<file path="config.mk">
export PLATFORM = asap7
export DESIGN_NAME = dmem_responder
export DESIGN_NICKNAME = d
export VERILOG_FILES = /design/src/rtl/dmem_responder.sv
export SDC_FILE = /design/constraint.sdc
export NUM_CORES = 2
export LEC_CHECK = 0
export BUFFER_PORTS_ARGS = -buffer_cell BUFx4_ASAP7_75t_R
export CAP_MARGIN = 30
export CELL_PAD_IN_SITES_DETAIL_PLACEMENT = 0
export CELL_PAD_IN_SITES_GLOBAL_PLACEMENT = 1
export CORE_ASPECT_RATIO = 0.9
export CORE_MARGIN = 1
export CORE_UTILIZATION = 53
export CORNER = BC
export CTS_BUF_LIST = BUFx4_ASAP7_75t_R
export DETAILED_ROUTE_END_ITERATION = 16
export PLACE_DENSITY_LB_ADDON = 0.1
export REMOVE_ABC_BUFFERS = 1
export SLEW_MARGIN = 25
export SYNTH_ARGS = -nofsm -noshare
export SYNTH_HDL_FRONTEND = slang
export SYNTH_SLANG_ARGS = --single-unit
</file>
<file path="constraint.sdc">
# times in ps, capacitances in fF
create_clock -name clk -period 330 [get_ports clk]
set_clock_uncertainty 5 [all_clocks]
set_input_delay 16.5 -clock clk [delete_from_list [all_inputs] [get_ports clk]]
set_output_delay 16.5 -clock clk [all_outputs]
set_load 2 [all_outputs]
</file>
<file path="src/rtl/dmem_responder.sv">
// Single-port 16-bit word memory behind a fixed-latency request/ready handshake.
// One request in flight; the op, index and write data are captured at acceptance.
module dmem_responder #(
    parameter int LATENCY   = 2,
    parameter int ADDR_BITS = 8
) (
    input  logic        clk,
    input  logic        reset_n,
    input  logic        readM,
    input  logic        writeM,
    input  logic [15:0] address,
    input  logic [15:0] data_in,
    output logic [15:0] data_out,
    output logic        ready,
    output logic        busy,
    output logic        err
);
    typedef enum logic [1:0] {IDLE, WAIT, DONE} state_t;

    typedef struct packed {
        logic                 wr;
        logic [ADDR_BITS-1:0] idx;
        logic [15:0]          wdata;
    } req_t;

    localparam logic [3:0] CNT_INIT = 4'(LATENCY - 1);

    state_t     state, state_n;
    logic [3:0] cnt, cnt_n;
    req_t       req;
    logic       accept, commit;
    logic [15:0] mem [0:(2**ADDR_BITS)-1];

    // Upper address bits alias onto the same storage.
    logic unused_addr_hi;
    assign unused_addr_hi = ^address[15:ADDR_BITS];

    always_comb begin
        state_n = state;
        cnt_n   = cnt;
        accept  = 1'b0;
        commit  = 1'b0;
        case (state)
            IDLE: if (readM || writeM) begin
                accept  = 1'b1;
                cnt_n   = CNT_INIT;
                state_n = WAIT;
            end
            WAIT: if (cnt != 4'd0) begin
                cnt_n = cnt - 4'd1;
            end else begin
                commit  = 1'b1;
                state_n = DONE;
            end
            DONE:    state_n = IDLE;
            default: state_n = IDLE;
        endcase
    end

    always_ff @(posedge clk or negedge reset_n) begin
        if (!reset_n) begin
            state    <= IDLE;
            cnt      <= 4'd0;
            req      <= '0;
            ready    <= 1'b0;
            err      <= 1'b0;
            data_out <= 16'h0000;
        end else begin
            state <= state_n;
            cnt   <= cnt_n;
            ready <= commit;
            // A simultaneous read+write is serviced as a write and flagged.
            err   <= accept && readM && writeM;
            if (accept)
                req <= '{wr: writeM, idx: address[ADDR_BITS-1:0], wdata: data_in};
            if (commit && !req.wr)
                data_out <= mem[req.idx];
        end
    end

    // Storage survives reset; an aborted write never reaches commit.
    always_ff @(posedge clk) begin
        if (commit && req.wr)
            mem[req.idx] <= req.wdata;
    end

    assign busy = (state != IDLE);
endmodule

</file>
# Word level (Yosys, flattened, before mapping)
# Memories as Yosys holds them, arrays and structs flattened. A register that Yosys moved wholly into a read port is not among the register bits.
# Cells that the tools add are included.
# op_classes
n_addsub,1
n_eq_ne,4
muxes,12
n_reduce_logical,13
# op_table
cell,n
4-bit 2-to-1 mux,2
4-bit one-hot mux with 2 select lines,1
1-bit 2-to-1 mux,6
2-bit inequality test (second input constant),3
1-bit logical AND,4
2-bit 2-to-1 mux,2
2-bit one-hot mux with 2 select lines,1
2-bit nonzero test,2
4-bit nonzero test,1
4-bit by 1-bit subtractor with 4-bit output (second input constant),1
3-bit AND reduction,1
2-bit by 1-bit equality test with 1-bit output (second input constant),1
1-bit zero test,2
2-bit zero test,1
2-bit AND reduction,1
1-bit logical OR,1
# totals
regBits,33
mem_bits_rw,4096
inputBits,36
out_inout_bits,19
word_cells,38
mem_count,1
# memory_table
memory,words,width,rd,rd_ports_with_merged_regs,wr,line,source
mem,256,16,1,1,1,32,logic [15:0] mem [0:(2**ADDR_BITS)-1];

# Depth between registers and ports, before layout
# depth
ltp_word,6
depth_mapped,13
depth_no_buf,8

# Worst setup path before layout
# No wires, ideal clock.
# synth_path
path_kind,register -> register
from,register cnt[0]
to,memory mem[151][15]
setup_time_ps,15.1
t_arrival_ps,281.6
required_time_ps,309.9
slack_ps,28.4
path_stages_with_launch,12
n_path_buf,5
period_less_slack_ps,301.6
cell_sequence,DFFASRHQNx1 AND4x1 AND3x1 BUFx3 AND2x4 BUFx6f AND3x1 BUFx3 BUFx3 AND2x4 BUFx2 OA21x2
# synth_via
elab_chain_cells,6
# synth_rtl
item,line,source
start: declaration,29,"logic [3:0] cnt, cnt_n;"
start signal: assignment,70,cnt <= cnt_n;
4-bit nonzero test,49,WAIT: if (cnt != 4'd0) begin
1-bit 2-to-1 mux,49,
1-bit 2-to-1 mux,43,case (state)
1-bit logical AND,83,if (commit && req.wr)
1-bit 2-to-1 mux,83,
1-bit 2-to-1 mux (implied by the code),84,mem[req.idx] <= req.wdata;
end: declaration,32,
# Every way passes these cells.

==> results.yml <==
outcome:
  outcome: "finished, violations left"
  violations: "setup timing"
setup_path:
  regToRegStartpoint: "req[19]$_DFFE_PN0P_"
  cp.arrival_ps: 499
  end_kind: "register"
  cp-start-kind: "register"
  setup.worst_path.start: "req[19]$_DFFE_PN0P_"
  worstPathRequired_ps: 458
  crit_fanout: 19
  path_class: "register to register"
floorplanning:
  std_cell_rows: 258
  dieArea_um2: 5742
  initial_core_util: 0.5329
  die_w_um: 79.76
  core_um2: 5413
  die_y_um: 71.99
  io_pins: 55
logic_synthesis:
  ys_ff_latch: 4145
  ys_seq_area_frac: 0.4205
  syn_avg_cell_area_um2: 0.1285
  synth_area_um2: 2885
  async_flop_share: 0.01182
  ys_types: 33
  ys.flop_type: "DFFHQNx1"
  synthCells: 22450
  yosys_warnings: 1
clock_tree:
  htree_levels: 6
  cts_tree: "built"
  clockRootBuffer: "BUFx4"
  numCtsBuffers: 709
  cts_buffer_depth: 4
  path_clk_slew_ps: 14
  clk_latency_ps: 141
  cts_sinks: 4145
placed_design:
  detailed_place_hpwl_mm: 58.12
  pre_cts_ws_ps: -64.07
  placed_area_um2: 2945
  dp_cells: 22920
  routabilityCongestion: 0.6099
  portBuffers: 46
timing:
  rsz0062_at_grt: "yes"
  final.min_clock_period_ps: 371.1
  whs_ps: 30.00
  maxSlewHeadroom: 0.3411
  slew_viol_final: 0
  setup_slack_ps: -41.14
  worstMarginPinSlew_ps: 210.8
  hold_viol: 0
  setup_viol: 199
  fin_crit_sh: 1.125
  maxClockFrequency_mhz: 2694
detailed_routing:
  avgViaCountPerCell: 8.830
  drt_iter0_drc: 5218
  postRouteAntennaNets: 0
  drtPass1Iterations: 7
  via_count: 216000
  drt-wirelength-per-cell_um: 3.469
  drc_errors: 0
  drt-total-wl_mm: 84.88
final_layout:
  fin_area_um2: 3101
  diodes: 0
  syn2layout_area_growth_pct: 7.511
  instances_no_fill: 24470
  drive_above_1_share: 0.3385
  fin_nets: 23160
pwr:
  power_mw: 73.92
  power_density_nw_per_um2: 23840
  max-vdd-ir-drop_mv: 11.15
  total_leakage_power_nw: 2287
hold_path:
  min_path_type: "register to register"
  worstHoldStart: "mem[74][5]$_DFFE_PP_"
grt:
  overflow: 0
  grt_use_total: 0.1699
  grt_pass1_wl_mm: 118.8
  grt_pass1_vias: 179900
  grt_start_max_net_pins: 111
run:
  max_cap_viol_count: 0
## power by group
part | switching (mW) | leakage, nW | internal, mW
clock | 7.17 | 83.0 | 7.52
combinational | 19.9 | 1650 | 14.9
sequential | 1.48 | 553 | 23.0
## per-stage QoR
stage / util / TNS (ps)
finish: 0.5729 / -1467
floorplan: - / -
global placement: 0.5440 / -2530
global route: 0.5729 / -1657
detailed placement: 0.5440 / -1810
CTS: 0.5705 / -280.8
## sequential cells by signal (all words and copies together), names as in the netlist
name / cells
cnt: 4
data_out: 16
err: 1
mem: 4096
ready: 1
req: 25
state: 2
## path summary, 6_finish.rpt
check,to,slack [ps],cells past startpoint
worst max-delay path,data_out[14]$_DFFE_PN0P_,-41,12
worst max register to register,data_out[14]$_DFFE_PN0P_,-41,12
min in group asynchronous,cnt[0]$_DFFE_PN0P_,32,14
worst min-delay path,mem[74][5]$_DFFE_PP_,30,1
worst min register to register,mem[74][5]$_DFFE_PP_,30,1
max in group asynchronous,data_out[7]$_DFFE_PN0P_,207,15
## cell usage after synthesis (2+ instances only)
cell type    count  share of area
OA211x2       2015          0.081
AND2x4          31         0.0016
NOR2x1          24        0.00073
BUFx3          195         0.0059
OR2x2           48         0.0015
BUFx6f          12        0.00061
AND2x2         974          0.030
DFFHQNx1      4096           0.41
OR5x1            2       0.000081
AOI22x1          4        0.00020
DFFASRHQNx1     49         0.0064
AND3x1        2368          0.072
AO22x1          12        0.00055
OA21x2        1119          0.040
AO21x1         261         0.0079
AOI21x1       3014           0.12
OR3x1          336          0.010
AND4x1          67         0.0024
BUFx2         2068          0.052
BUFx4f          12        0.00049
AO32x1           9        0.00036
OA33x2         324          0.016
NAND2x1       3240          0.098
INVx1         2049          0.031
OR4x1           64         0.0023
BUFx12f          2        0.00018
AO33x2          14        0.00071
OAI21x1         35         0.0014
## final cells by class
type	instances	area, µm²
fill	28910	2312
multi-input combinational	13960	1417
sequential	4145	1213
timing repair buffer	2207	240.4
clock buffer	1041	106.2
inverter	2050	89.89
tap	906	26.42
clock inverter	104	6.371
tie	49	2.143
timing repair inverter	1	0.04374
## critical path, stage by stage, from the launching register on
cell	delay, ps
DFFASRHQNx1	47
BUFx3	17
BUFx10	16
BUFx3	17
NOR2x2	17
BUFx6f	22
OA211x2	49
AO21x1	16
OR4x1	35
AND4x1	23
AO22x1	22
OR4x1	27
OA21x2	18
## placed cells by master, fill, tap and decap left out, types with 51 or more instances in the layout
| cell type | Yosys | routed |
|---|---|---|
| AOI21x1 | 3014 | 3014 |
| INVx2 | 1 | 88 |
| AND2x2 | 974 | 952 |
| OR3x1 | 336 | 335 |
| BUFx6f | 12 | 694 |
| BUFx3 | 195 | 1053 |
| OA33x2 | 324 | 324 |
| AO21x1 | 261 | 253 |
| BUFx2 | 2068 | 320 |
| NAND2x1 | 3240 | 3207 |
| DFFHQNx1 | 4096 | 4096 |
| OR4x1 | 64 | 64 |
| OA21x2 | 1119 | 1119 |
| AND4x1 | 67 | 53 |
| BUFx4 | 0 | 1092 |
| INVx1 | 2049 | 2046 |
| AND2x4 | 31 | 51 |
| OA211x2 | 2015 | 2015 |
| AND3x1 | 2368 | 2343 |
## kinds of logic after synthesis
kind of cell / synth area share
DFF: 0.4205
buffers and inverters: 0.09054
AOI/OAI and AO/OA: 0.2707
and+or+nand+nor: 0.2183
other: 0.00001516
## metal layers
layer | track usage | vias up | wire length [µm] | share of wire
M1 | - | 77600 | - | -
M2 | 0.4142 | 121700 | 31390 | 0.37
M3 | 0.3323 | 15240 | 39630 | 0.47
M4 | 0.05837 | 1438 | 11790 | 0.14
M5 | 0.02794 | 10 | 2057 | 0.024
M6 | 0 | 2 | 8 | 0.000094
M7 | 0 | - | 1 | 0.000012
## what timing repair did
action | 4_1_cts | 5_1_grt
setup endpoints to repair | 573 | 1080
cloned | 8 | 10
setup buffers | 22 | 42
resized for setup | 113 | 149
pin swaps | 22 | 56
hold endpoints to repair | 80 | 7
hold buffers | 318 | 2
No activity file was read; power rests on OpenSTA's default activity.
